**config.mk**
```make
export PLATFORM = asap7
export DESIGN_NAME = f2h_uart_tx_master
export DESIGN_NICKNAME = d
export VERILOG_FILES = /design/src/rtl/f2h_uart_tx_master.sv
export SDC_FILE = /design/constraint.sdc
export NUM_CORES = 1
export LEC_CHECK = 0
export ABC_AREA = 0
export BUFFER_PORTS_ARGS = -buffer_cell BUFx2_ASAP7_75t_R
export CAP_MARGIN = 30
export CELL_PAD_IN_SITES_DETAIL_PLACEMENT = 0
export CELL_PAD_IN_SITES_GLOBAL_PLACEMENT = 1
export CORE_AREA = 1.2 1.2 20.7 20.9
export CORNER = BC
export DETAILED_ROUTE_END_ITERATION = 10
export DIE_AREA = 0 0 21.9 22.1
export PLACE_DENSITY_LB_ADDON = 0.15
export RECOVER_POWER = 25
export SETUP_SLACK_MARGIN = 15.0
export SLEW_MARGIN = 20
export SYNTH_ARGS = -nofsm -noshare
export SYNTH_HDL_FRONTEND = slang
export SYNTH_SLANG_ARGS = --single-unit
```
**constraint.sdc**
```tcl
# times in ps, capacitances in fF
create_clock -name clk -period 750 [get_ports clk]
set_clock_uncertainty 20 [all_clocks]
set_input_delay 75 -clock clk [delete_from_list [all_inputs] [get_ports clk]]
set_output_delay 75 -clock clk [all_outputs]
set_load 2 [all_outputs]
```
**src/rtl/f2h_uart_tx_master.sv**
```systemverilog
// AXI3 master that buffers a byte stream and writes it into the HPS UART THR over F2H.
// Define F2H_UART_POLL_GAP_EN to hold POLL_GAP idle cycles between LSR polls.
module f2h_uart_tx_master #(
    parameter logic [31:0] UART_BASE  = 32'hFFC02000,
    parameter int          FIFO_DEPTH = 16,
    parameter int          TX_BATCH   = 16,
    parameter logic [7:0]  AXI_ID     = 8'h00,
    parameter int          POLL_GAP   = 64
) (
    input  logic                          clk,
    input  logic                          reset_n,
    input  logic [7:0]                    s_data,
    input  logic                          s_valid,
    output logic                          s_ready,
    output logic [$clog2(FIFO_DEPTH):0]   fifo_level,
    output logic                          busy,
    output logic                          err,
    output logic [7:0]                    m_awid,
    output logic [31:0]                   m_awaddr,
    output logic [3:0]                    m_awlen,
    output logic [2:0]                    m_awsize,
    output logic [1:0]                    m_awburst,
    output logic [1:0]                    m_awlock,
    output logic [3:0]                    m_awcache,
    output logic [2:0]                    m_awprot,
    output logic [4:0]                    m_awuser,
    output logic                          m_awvalid,
    input  logic                          m_awready,
    output logic [7:0]                    m_wid,
    output logic [31:0]                   m_wdata,
    output logic [3:0]                    m_wstrb,
    output logic                          m_wlast,
    output logic                          m_wvalid,
    input  logic                          m_wready,
    input  logic [7:0]                    m_bid,
    input  logic [1:0]                    m_bresp,
    input  logic                          m_bvalid,
    output logic                          m_bready,
    output logic [7:0]                    m_arid,
    output logic [31:0]                   m_araddr,
    output logic [3:0]                    m_arlen,
    output logic [2:0]                    m_arsize,
    output logic [1:0]                    m_arburst,
    output logic [1:0]                    m_arlock,
    output logic [3:0]                    m_arcache,
    output logic [2:0]                    m_arprot,
    output logic [4:0]                    m_aruser,
    output logic                          m_arvalid,
    input  logic                          m_arready,
    input  logic [7:0]                    m_rid,
    input  logic [31:0]                   m_rdata,
    input  logic [1:0]                    m_rresp,
    input  logic                          m_rlast,
    input  logic                          m_rvalid,
    output logic                          m_rready
);
    localparam int            AW       = $clog2(FIFO_DEPTH);
    localparam logic [AW:0]   FULL_LVL = (AW + 1)'(FIFO_DEPTH);
    localparam logic [AW:0]   ONE_LVL  = (AW + 1)'(1);

    typedef enum logic [2:0] {IDLE, POLL_AR, POLL_R, GAP, WR, WAIT_B} state_t;

    state_t        state_q;
    logic          arvalid_q, rready_q, awvalid_q, wvalid_q, bready_q, err_q;
    logic [31:0]   wdata_q;
    logic [7:0]    batch_q;
    logic [7:0]    mem_q [FIFO_DEPTH];
    logic [AW-1:0] wr_ptr_q, rd_ptr_q, rd_ptr_nxt;
    logic [AW:0]   count_q, count_d;
    logic          push, pop;
    logic [7:0]    head, next_head;
`ifdef F2H_UART_POLL_GAP_EN
    logic [15:0]   gap_q;
`endif

    assign push       = s_valid && s_ready;
    assign pop        = bready_q && m_bvalid;
    assign rd_ptr_nxt = rd_ptr_q + AW'(1);
    assign head       = mem_q[rd_ptr_q];
    // A byte pushed while the only stored byte is being popped becomes the new head this edge.
    assign next_head  = (push && count_q == ONE_LVL) ? s_data : mem_q[rd_ptr_nxt];

    // NOTE: every signal assigned in always_comb gets a default first, so no latch is inferred.
    always_comb begin
        count_d = count_q;
        case ({push, pop})
            2'b10:   count_d = count_q + ONE_LVL;
            2'b01:   count_d = count_q - ONE_LVL;
            default: count_d = count_q;
        endcase
    end

    // NOTE: the storage array is deliberately not reset; occupancy is tracked by the reset pointers.
    always_ff @(posedge clk) begin
        if (push) mem_q[wr_ptr_q] <= s_data;
    end

    always_ff @(posedge clk or negedge reset_n) begin
        if (!reset_n) begin
            wr_ptr_q <= '0;
            rd_ptr_q <= '0;
            count_q  <= '0;
        end else begin
            if (push) wr_ptr_q <= wr_ptr_q + AW'(1);
            if (pop)  rd_ptr_q <= rd_ptr_nxt;
            count_q <= count_d;
        end
    end

    always_ff @(posedge clk or negedge reset_n) begin
        if (!reset_n) begin
            state_q   <= IDLE;
            arvalid_q <= 1'b0;
            rready_q  <= 1'b0;
            awvalid_q <= 1'b0;
            wvalid_q  <= 1'b0;
            bready_q  <= 1'b0;
            err_q     <= 1'b0;
            wdata_q   <= '0;
            batch_q   <= '0;
`ifdef F2H_UART_POLL_GAP_EN
            gap_q     <= '0;
`endif
        end else begin
            case (state_q)
                IDLE: if (count_q != '0) state_q <= POLL_AR;
                POLL_AR: begin
                    if (!arvalid_q) begin
                        arvalid_q <= 1'b1;
                    end else if (m_arready) begin
                        arvalid_q <= 1'b0;
                        rready_q  <= 1'b1;
                        state_q   <= POLL_R;
                    end
                end
                POLL_R: begin
                    if (m_rvalid) begin
                        rready_q <= 1'b0;
                        if (m_rresp != 2'b00) err_q <= 1'b1;
                        // An errored LSR read is treated as THRE clear.
                        if (m_rresp == 2'b00 && m_rdata[5]) begin
                            batch_q   <= 8'(TX_BATCH);
                            wdata_q   <= {24'h0, head};
                            awvalid_q <= 1'b1;
                            wvalid_q  <= 1'b1;
                            state_q   <= WR;
                        end else begin
`ifdef F2H_UART_POLL_GAP_EN
                            gap_q   <= 16'(POLL_GAP - 1);
`endif
                            state_q <= GAP;
                        end
                    end
                end
                GAP: begin
`ifdef F2H_UART_POLL_GAP_EN
                    if (gap_q == '0) begin
                        arvalid_q <= 1'b1;
                        state_q   <= POLL_AR;
                    end else begin
                        gap_q <= gap_q - 16'd1;
                    end
`else
                    arvalid_q <= 1'b1;
                    state_q   <= POLL_AR;
`endif
                end
                WR: begin
                    if (awvalid_q && m_awready) awvalid_q <= 1'b0;
                    if (wvalid_q && m_wready)   wvalid_q  <= 1'b0;
                    if ((!awvalid_q || m_awready) && (!wvalid_q || m_wready)) begin
                        bready_q <= 1'b1;
                        state_q  <= WAIT_B;
                    end
                end
                WAIT_B: begin
                    if (m_bvalid) begin
                        bready_q <= 1'b0;
                        if (m_bresp != 2'b00) err_q <= 1'b1;
                        batch_q <= batch_q - 8'd1;
                        if (count_d == '0) begin
                            state_q <= IDLE;
                        end else if (batch_q != 8'd1) begin
                            wdata_q   <= {24'h0, next_head};
                            awvalid_q <= 1'b1;
                            wvalid_q  <= 1'b1;
                            state_q   <= WR;
                        end else begin
                            arvalid_q <= 1'b1;
                            state_q   <= POLL_AR;
                        end
                    end
                end
                default: state_q <= IDLE;
            endcase
        end
    end

    assign s_ready    = (count_q != FULL_LVL);
    assign fifo_level = count_q;
    assign busy       = (state_q != IDLE) || (count_q != '0);
    assign err        = err_q;

    assign m_awid    = AXI_ID;
    assign m_awaddr  = UART_BASE;
    assign m_awlen   = 4'd0;
    assign m_awsize  = 3'b010;
    assign m_awburst = 2'b01;
    assign m_awlock  = 2'b00;
    assign m_awcache = 4'd0;
    assign m_awprot  = 3'd0;
    assign m_awuser  = 5'd0;
    assign m_awvalid = awvalid_q;
    assign m_wid     = AXI_ID;
    assign m_wdata   = wdata_q;
    assign m_wstrb   = 4'b0001;
    assign m_wlast   = 1'b1;
    assign m_wvalid  = wvalid_q;
    assign m_bready  = bready_q;
    assign m_arid    = AXI_ID;
    assign m_araddr  = UART_BASE + 32'h14;
    assign m_arlen   = 4'd0;
    assign m_arsize  = 3'b010;
    assign m_arburst = 2'b01;
    assign m_arlock  = 2'b00;
    assign m_arcache = 4'd0;
    assign m_arprot  = 3'd0;
    assign m_aruser  = 5'd0;
    assign m_arvalid = arvalid_q;
    assign m_rready  = rready_q;

    // Only one transaction is ever outstanding, so IDs and RLAST carry no information.
    logic unused_inputs;
    assign unused_inputs = ^{m_bid, m_rid, m_rlast, m_rdata[31:6], m_rdata[4:0]};
`ifndef F2H_UART_POLL_GAP_EN
    logic unused_gap;
    assign unused_gap = (POLL_GAP != 0);
`endif
endmodule

```
==> metrics.md, run 1 <==
| Metric | Value |
|---|---|
| Setup TNS | 0 ps |
| Max Slew Vio Count | 0 |
| Worst Setup Start Kind | register |
| Area after DPL | 148 um2 |
| Core area | 378 um2 |
| Residual DRC count | 0 |
| Power density over cell area | 15600 nW/um2 |
| CTS Sinks | 166 |
| First-pass GRT wire length | 5400 um |
| DR WL/cell | 2.52 um |
| Arr. time, crit path | 414 ps |
| Post-synthesis sequential area ratio | 34.4% |
| Crit path max fanout | 35 |
| Max rail drop VDD | 3.60 mV |
| Top cell by count, worst path | OA211x2 |
| Worst Tran Pin Value | 206 ps |
| Final setup vio count | 0 |
| Share of cells above drive strength 1 | 21.3% |
| Status | finished, final reports clean |
| Async SR Flop Fraction | 22.9% |
| # H-tree levels | 4 |
| Fin crit share | 50.0% |
| Via Count | 10724 |
| DR pass1 iterations | 4 |
| M3 WL | 1670 um |
| Final ANT Viol Nets | 0 |
| Worst EP required | 789 ps |
| Syn Std Cell Area | 150 um2 |
| Initial core utilization | 39.8% |
| Post-CTS sizing | 0 |
| Total power | 2.40 mW |
| Crit Path Class | reg2reg |
| Setup Fix Bufs, Post-CTS | 0 |
| Ys Warns | 1 |
| Slew margin rel. | 35.7% |
| Die W | 21.9 um |
| Hold_buf cts | 0 |
| Synthesis-to-layout area growth | 2.34% |
| PnR worst setup slack | 375 ps |
| Clock root buffer | BUFx4 |
| Leakage | 85.8 nW |
| Die area | 484 um2 |
| Drt via density | 7.36 |
| CTS tree | built |
| Final RePlAce weighted congestion | 0.550 |
| Largest stage delay on the critical path | 66 ps |
| Worst setup EP type | register |
| Netlist cell types | 47 |
| Pin count of the biggest net entering global routing | 89 |
| Cell accounting for the most synthesized area | DFFHQNx1 |
| Most common cell in the netlist | BUFx2 |
| Total track usage | 9.01% |
| Worst Hold Margin | 10.7 ps |
| Final non-filler cell area | 154 um2 |
| RSZ-0062 raised after global routing | no |
| Max-Cap Viols | 0 |
| M4 WL | 272 um |
| Slowest CP cell | INVx1 |
| Worst-path cell chain | BUFx2 > INVx1 > AND2x2 > AO222x2 > OA211x2 > OR3x1 > OA211x2 > OA21x2 |
| CTS clk-pin slew, worst paths | 12 ps |
| HPWL after DPL | 2510 um |
| Detailed Route Iter0 Violations | 273 |
| CTS buffer count | 17 |
| Cell count after synthesis | 1288 |
| Final min period | 375 ps |
| Synth area leaders | DFFHQNx1, BUFx2, AO21x1 |
| Worst-Skew Late Latency | 65 ps |
| Net count, final | 1370 |
| Chip Height | 22.1 um |
| Area share of the largest cell type after synthesis | 24.8% |
| Dpl ws | 401 ps |
| Total global routing overflow | 0 |
| Worst hold-check path type | in2async |
| M2 WL | 1600 um |
| Number of global-route vias before repair | 9302 |
| Synth Flop Type | DFFHQNx1 |
| Port bufs | 41 |
| Post-layout util | 40.7% |
| Placed Cells | 1426 |
| #FFs+latches synth | 166 |
| Row cnt | 72 |
| Hold Vio Cnt, Final | 0 |
| Commonest cells post-synth | BUFx2, AO21x1, NOR2x1, DFFHQNx1, INVx1 |
| I/O Pins | 253 |
| Fmax | 2.67 GHz |
| # diodes | 0 |
| Syn Area/Cell | 0.117 um2 |
| Routed WL | 3680 um |
| Bufs on Longest Clock Path | 2 |
| Fin cells | 1458 |
==> cells in the final DEF (no fill, tap or decap), types with 8 or more instances in the layout <==
master / synthesis / routed
BUFx2: 242 / 43
DFFHQNx1: 128 / 128
OAI21x1: 10 / 10
TIELOx1: 1 / 133
DFFASRHQNx1: 38 / 38
AO21x1: 175 / 176
TIEHIx1: 1 / 68
OA21x2: 26 / 26
AND4x1: 12 / 13
AND3x1: 34 / 34
AO32x1: 16 / 16
INVx1: 103 / 104
OR3x1: 40 / 40
AND2x2: 52 / 53
OR4x1: 8 / 8
INVx3: 0 / 9
AOI21x1: 11 / 11
BUFx10: 0 / 16
OA211x2: 83 / 83
NOR2x1: 136 / 136
XNOR2x2: 17 / 17
NAND2x1: 84 / 84
==> report_power, final <==
| group | internal [mW] | switching (mW) | total (mW) |
|---|---|---|---|
| clock | 0.171 | 0.137 | 0.308 |
| sequential | 0.645 | 0.183 | 0.829 |
| combinational | 0.659 | 0.606 | 1.27 |
==> critical path: cells and delay by family, from the launching register on <==
| family | cells | cell delay (ps) |
|---|---|---|
| flops | 1 | 39 |
| compound gates | 4 | 109 |
| simple gates | 2 | 75 |
| buf+inv | 2 | 115 |
==> final cells by class <==
| class | count | area [um2] |
|---|---|---|
| Fill cell | 2023 | 224 |
| Inverter | 106 | 4.67 |
| Clock buffer | 21 | 4.34 |
| Tap cell | 144 | 4.20 |
| Sequential cell | 166 | 51.7 |
| Clock inverter | 11 | 1.06 |
| Tie cell | 201 | 8.79 |
| Multi-Input combinational cell | 761 | 75.0 |
| Timing Repair Buffer | 48 | 3.99 |
==> final timing paths <==
| kind | startpoint | to | cells past startpoint | slack [ps] |
|---|---|---|---|---|
| max in group asynchronous | reset_n | m_awvalid | 1 | 663 |
| worst min-delay path | reset_n | batch_q[2] | 1 | 11 |
| worst min register to register | m_wdata[0] | m_wdata[0] | 1 | 21 |
| min in group clk | m_awready | m_awvalid | 3 | 16 |
| worst max-delay path | rd_ptr_q[0] | m_wdata[6] | 8 | 375 |
| worst max register to register | rd_ptr_q[0] | m_wdata[6] | 8 | 375 |
==> kinds of logic after synthesis <==
family / share of synthesized area (%)
AND/OR/NAND/NOR: 23.3
other: 0.0582
flip-flops: 34.4
buffers and inverters: 15.5
XOR/XNOR: 2.04
AO/OA/AOI/OAI: 24.7
==> registers in the layout, indices dropped and copies added (netlist names) <==
| signal | count |
|---|---|
| wr_ptr_q | 4 |
| m_arvalid | 1 |
| err | 1 |
| m_wdata | 8 |
| m_awvalid | 1 |
| m_rready | 1 |
| m_bready | 1 |
| batch_q | 8 |
| mem_q | 128 |
| rd_ptr_q | 4 |
| fifo_level | 5 |
| m_wvalid | 1 |
| state_q | 3 |
==> metal layers <==
| metal | up-vias | part of all wire (%) | GRT usage (%) |
|---|---|---|---|
| M5 | 0 | 3.5 | 2.35 |
| M3 | 591 | 45 | 17.1 |
| M7 | - | 0 | 0 |
| M6 | 0 | 0 | 0 |
| M4 | 135 | 7.4 | 2.13 |
| M2 | 5997 | 44 | 22.4 |
| M1 | 4001 | - | - |
Power figures use the tool's default switching activity.
==> run 2, diff against run 1 <==
==> constraint.sdc (replaced) <==
# times in ps, capacitances in fF
create_clock -name clk -period 386 [get_ports clk]
set_clock_uncertainty 20 [all_clocks]
set_input_delay 38.6 -clock clk [delete_from_list [all_inputs] [get_ports clk]]
set_output_delay 38.6 -clock clk [all_outputs]
set_load 2 [all_outputs]
==> run 2 against run 1 <==
  * Die area unchanged
  * Setup slack worse by 320 ps
  * Global-route usage up 0.081 points
  * Critical endpoint is now m_wdata[7]
  * Fmax up 13%
  * Critical path depth down 1
  * Register-to-register slack worse by 320 ps
  * First-iteration DRC count down 9.9%
  * Highest routed layer unchanged
  * Cell count up 3.0%
  * Sequential share of layout area down 1.3 points
  * Combinational power up 94%
  * Power up 100%
==> metrics.md, run 2 (synthesized netlist as in run 1, its figures left out) <==
| Metric | Value |
|---|---|
| Status | finished, final reports clean |
| P_sw | 1.84 mW |
| Slew margin rel. | 56.9% |
| Post-layout util | 42.3% |
| M2 WL | 1600 um |
| Routed WL | 3750 um |
| I/O Pins | 253 |
| CTS buffer count | 17 |
| Seq pwr share | 32.8% |
| Worst r2r dst | m_wdata[7] |
| Core area | 378 um2 |
| Row cnt | 72 |
| Final min period | 332 ps |
| Worst-Skew Late Latency | 67 ps |
| Crit Path Class | reg2reg |
| Total track usage | 9.09% |
| PnR worst setup slack | 54.2 ps |
| Final RePlAce weighted congestion | 0.575 |
| Max rail drop VDD | 6.02 mV |
| Delay-heaviest family, CP | simple AND/OR/NAND/NOR gates |
| CTS tree | built |
| Worst EP required | 417 ps |
| Footprint of the multi-input gates | 75.0 um2 |
| Worst hold-check path type | in2reg |
| Final ANT Viol Nets | 0 |
| Slowest CP cell | OR5x2 |
| Drt via density | 7.24 |
| R2r startpoint | fifo_level[2] |
| Total power | 4.89 mW |
| Max-Cap Viols | 0 |
| DR WL/cell | 2.49 um |
| Most frequent cells in the layout | AO21x1, NOR2x1, TIELOx1, DFFHQNx1, INVx1 |
| Clock root buffer | BUFx4 |
| CTS clk-pin slew, worst paths | 15 ps |
| Worst setup EP type | register |
| # H-tree levels | 4 |
| Pin count of the biggest net entering global routing | 57 |
| Final setup vio count | 0 |
| Initial core utilization | 39.8% |
| Net count, final | 1414 |
| Bufs on Longest Clock Path | 2 |
| DR pass1 iterations | 4 |
| Setup Fix Bufs, Post-CTS | 0 |
| Hold Path Sink | mem_q[0][4] |
| M3 WL | 1700 um |
| Share of cells above drive strength 1 | 23.9% |
| Reg area | 51.7 um2 |
| Residual DRC count | 0 |
| # fillers | 2017 |
| Dpl ws | 67.3 ps |
| First-pass GRT wire length | 5440 um |
| Post-CTS sizing | 0 |
| Commonest non-fill, non-tap cell in the layout | AO21x1 |
| R2r worst-path depth | 7 |
| Most flops, register | mem_q |
| Number of global-route vias before repair | 9378 |
| Clock network power share | 16.6% |
| Fin crit share | 86.0% |
| Top cell by count, worst path | AOI21x1 |
| Synthesis-to-layout area growth | 6.39% |
| Hold path start | s_data[4] |
| M4 WL | 311 um |
| Sw frac | 37.5% |
| Worst Tran Pin Value | 138 ps |
| Total global routing overflow | 0 |
| HPWL after DPL | 2560 um |
| Die W | 21.9 um |
| Leakage | 90.5 nW |
| Max reg flops | 128 |
| Int Power | 3.05 mW |
| Logic pwr share | 50.6% |
| Chip Height | 22.1 um |
| Fmax | 3.01 GHz |
| Worst Setup Start Kind | register |
| Arr. time, crit path | 363 ps |
| Reg2Reg Setup Slack | 54 ps |
| Buffers and inverters on the worst path | 0 |
| Worst hold stages | 3 |
| Die area | 484 um2 |
| Hold Vio Cnt, Final | 0 |
| # diodes | 0 |
| Largest stage delay on the critical path | 58 ps |
| RSZ-0062 raised after global routing | no |
| CTS Sinks | 166 |
| Power density over cell area | 30600 nW/um2 |
| Worst-path cell chain | AND4x1 > AOI21x1 > XNOR2x2 > AOI21x1 > OR5x2 > NAND2x2 > OA21x2 |
| Via Count | 10874 |
| Max Slew Vio Count | 0 |
| Port bufs | 41 |
| Setup TNS | 0 ps |
| Detailed Route Iter0 Violations | 246 |
| Crit path max fanout | 13 |
-- run 2: cell count changes in the layout (fill, tap and decap cells not counted), sizes merged --
cell	previous run	this run
BUF	69	117
INV	116	109
CKINVDC	1	4
-- run 2: worst max path at each step --
stage,depth (start not counted),from,to,slack [ps]
2_1_floorplan,8,fifo_level[3],m_wdata[3],108
3_3_place_gp,7,fifo_level[3],m_wdata[1],69
3_5_place_dp,7,fifo_level[3],m_wdata[1],67
4_1_cts,7,fifo_level[3],m_wdata[7],63
5_1_grt,7,fifo_level[2],m_wdata[6],48
6_report,7,fifo_level[2],m_wdata[7],54
-- run 2: stage by stage --
stage	instance area [um2]	hold WS [ps]	instances
after floorplan	159	1.70	1487
after global placement	149	20.4	1435
after detailed placement	149	19.5	1435
after CTS	160	0.162	1502
after global routing	160	0.442	1502
final	160	1.80	1502
-- run 2: what timing repair did --
action | 4_1_cts | 5_1_grt
hold buffers | 35 | 0
endpoints found under the hold margin | 178 | 0
setup endpoints to repair | 0 | 0
-- run 2: area by class of cell --
type,instances,share of cell area (%)
tie cells,201,5.50
clock buffers,25,4.17
multi-input cells,761,46.9
inverters,106,2.92
clock inverters,7,1.00
repair buffers,92,4.52
well taps,144,2.63
flip-flops and latches,166,32.4
-- run 2: power by group through the flow --
stage | clock network, mW | logic, mW | registers [mW]
after floorplan | 0 | 2.26 | 1.55
after global placement | 0 | 2.45 | 1.62
after detailed placement | 0 | 2.45 | 1.62
after CTS | 0.822 | 2.47 | 1.60
after global routing | 0.839 | 2.59 | 1.63
final | 0.814 | 2.47 | 1.60
-- run 2: worst reg2reg max path, delay by kind of cell (launching register included) --
family,cells,stage delay [ps]
xor gates and xnor gates,1,36
DFF,1,58
and+or+nand+nor,3,126
AOI/OAI and AO/OA,3,78
-- run 2: layer usage --
layer / track usage (%) / vias to the layer above / part of all wire, %
M7: 0 / - / 0
M6: 0 / 0 / 0
M3: 17.2 / 709 / 45
M2: 22.1 / 5939 / 43
M4: 2.86 / 138 / 8.3
M5: 2.34 / 0 / 3.6
M1: - / 4088 / -
==> run 3, diff against run 2 <==
--- a/config.mk
+++ b/config.mk
@@ -10,10 +10,10 @@
 export CAP_MARGIN = 30
 export CELL_PAD_IN_SITES_DETAIL_PLACEMENT = 0
 export CELL_PAD_IN_SITES_GLOBAL_PLACEMENT = 1
-export CORE_AREA = 1.2 1.2 20.7 20.9
+export CORE_AREA = 1.2 1.2 20 20.2
 export CORNER = BC
 export DETAILED_ROUTE_END_ITERATION = 10
-export DIE_AREA = 0 0 21.9 22.1
+export DIE_AREA = 0 0 21.2 21.4
 export PLACE_DENSITY_LB_ADDON = 0.15
 export RECOVER_POWER = 25
 export SETUP_SLACK_MARGIN = 15.0
==> run 3 against run 2 <==
  * Power decreased by 3.8%
  * Setup slack improved by 0.66 ps
  * Routed wire length decreased by 2.9%
  * Clock power decreased by 21%
  * Sequential power about the same
  * Via count decreased by 0.63%
  * Critical path depth unchanged
  * Die area decreased by 6.3%
  * Sequential share of layout area increased by 0.64 points
  * Clock-buffer cell count decreased by 1
  * Cell count decreased by 0.80%
  * Combinational power about the same
==> metrics.md, run 3 (synthesized netlist as in run 1, its figures left out) <==
| Metric | Value |
|---|---|
| Delay-heaviest family, CP | simple AND/OR/NAND/NOR gates |
| Initial core utilization | 43.0% |
| HPWL after DPL | 2510 um |
| Bufs on Longest Clock Path | 2 |
| Crit Path Class | reg2reg |
| # diodes | 0 |
| # fillers | 1908 |
| Chip Height | 21.4 um |
| CTS clk-pin slew, worst paths | 13 ps |
| CTS Sinks | 166 |
| Final min period | 331 ps |
| Die area | 454 um2 |
| Worst Hold Margin | 1.99 ps |
| Final RePlAce weighted congestion | 0.552 |
| Slew margin rel. | 53.7% |
| Die W | 21.2 um |
| Hold Vio Cnt, Final | 0 |
| Largest stage delay on the critical path | 57 ps |
| Status | finished, final reports clean |
| Max rail drop VDD | 6.21 mV |
| Max Slew Vio Count | 0 |
| Via Count | 10805 |
| Fin cells | 1490 |
| RSZ-0062 raised after global routing | no |
| Worst hold stages | 3 |
| Final non-filler cell area | 157 um2 |
| Clock root buffer | BUFx4 |
| Setup Fix Bufs, Post-CTS | 0 |
| Routed WL | 3640 um |
| Worst-Skew Late Latency | 65 ps |
| Drt via density | 7.25 |
| Hold Path Sink | mem_q[3][6] |
| Port bufs | 41 |
| Arr. time, crit path | 360 ps |
| Dpl ws | 68.2 ps |
| Leakage | 88.1 nW |
| Residual DRC count | 0 |
| PnR worst setup slack | 54.9 ps |
| Number of global-route vias before repair | 9463 |
| Final setup vio count | 0 |
| Most flops, register | mem_q |
| Hold path start | s_data[6] |
| CTS tree | built |
| Most frequent cells in the layout | AO21x1, NOR2x1, TIELOx1, DFFHQNx1, INVx1 |
| Buffers and inverters on the worst path | 0 |
| Total power | 4.71 mW |
| R2r worst-path depth | 7 |
| Worst r2r dst | m_wdata[7] |
| I/O Pins | 253 |
| Core area | 349 um2 |
| Worst EP required | 415 ps |
| DR WL/cell | 2.44 um |
| Slowest CP cell | OR5x2 |
| Setup TNS | 0 ps |
| Area after DPL | 149 um2 |
| Final ANT Viol Nets | 0 |
| Placed Cells | 1428 |
| Total track usage | 9.56% |
| Worst setup EP type | register |
| Worst Setup Start Kind | register |
| First-pass GRT wire length | 5390 um |
| Net count, final | 1408 |
| Max-Cap Viols | 0 |
| Reg2Reg Setup Slack | 55 ps |
| Commonest non-fill, non-tap cell in the layout | AO21x1 |
| R2r startpoint | fifo_level[2] |
| Crit path max fanout | 13 |
| Synthesis-to-layout area growth | 4.32% |
| Share of cells above drive strength 1 | 23.5% |
| Post-layout util | 44.9% |
| Detailed Route Iter0 Violations | 320 |
| Post-CTS sizing | 0 |
| Max reg flops | 128 |
| DR pass1 iterations | 4 |
| CTS buffer count | 17 |
| Hold_buf cts | 30 |
| Pin count of the biggest net entering global routing | 58 |
| Top cell by count, worst path | AOI21x1 |
| Total global routing overflow | 0 |
| Fin crit share | 85.8% |
| Worst hold-check path type | in2reg |
| # H-tree levels | 4 |
| Worst-path cell chain | AND4x1 > AOI21x1 > XNOR2x2 > AOI21x1 > OR5x2 > NAND2x2 > OA21x2 |
| Fmax | 3.02 GHz |
| Worst Tran Pin Value | 148 ps |
| Row cnt | 69 |
| Power density over cell area | 30000 nW/um2 |
## run 3: changes by cell type in the layout (fill, tap and decap cells not counted), moves of 2 or more
cell    before  now
BUFx2       76   73
BUFx24       7    2
BUFx6f       5    3
INVx3        1    3
BUFx4f       0    2
## run 3: worst max path at each step
stage                   from    endpoint  slack (ps)  cells past startpoint
6_report       fifo_level[2]  m_wdata[7]          55                      7
5_1_grt        fifo_level[2]  m_wdata[7]          49                      7
4_1_cts        fifo_level[3]  m_wdata[5]          64                      7
3_5_place_dp   fifo_level[3]  m_wdata[6]          68                      7
3_3_place_gp   fifo_level[3]  m_wdata[6]          70                      7
2_1_floorplan  fifo_level[3]  m_wdata[3]         108                      8
## run 3: tightest hold or removal path: stages
cell    delay, ps
BUFx2          10
BUFx2          25
AO21x1         22
## run 3: layout make-up
class                   count  area, um2  share of cell area [%]
multi-input cells         761       75.0                    47.8
flip-flops and latches    166       51.7                    33.0
tie cells                 201       8.79                    5.61
repair buffers             86       6.65                    4.24
clock buffers              24       5.02                    3.20
inverters                 106       4.67                    2.98
well taps                 138       4.02                    2.57
clock inverters             8      0.889                   0.567
## run 3: routing by layer
| layer | wire length (um) | global-route usage [%] | vias to the layer above |
|---|---|---|---|
| M7 | 0 | 0 | - |
| M6 | 0 | 0 | 0 |
| M5 | 135 | 2.58 | 0 |
| M4 | 269 | 2.43 | 150 |
| M3 | 1680 | 18.7 | 618 |
| M2 | 1550 | 22.8 | 5961 |
| M1 | - | - | 4076 |
## run 3: power breakdown
part	switching, mW	total (mW)	internal [mW]
registers	0.341	1.60	1.25
logic	1.19	2.47	1.28
clock network	0.266	0.643	0.376
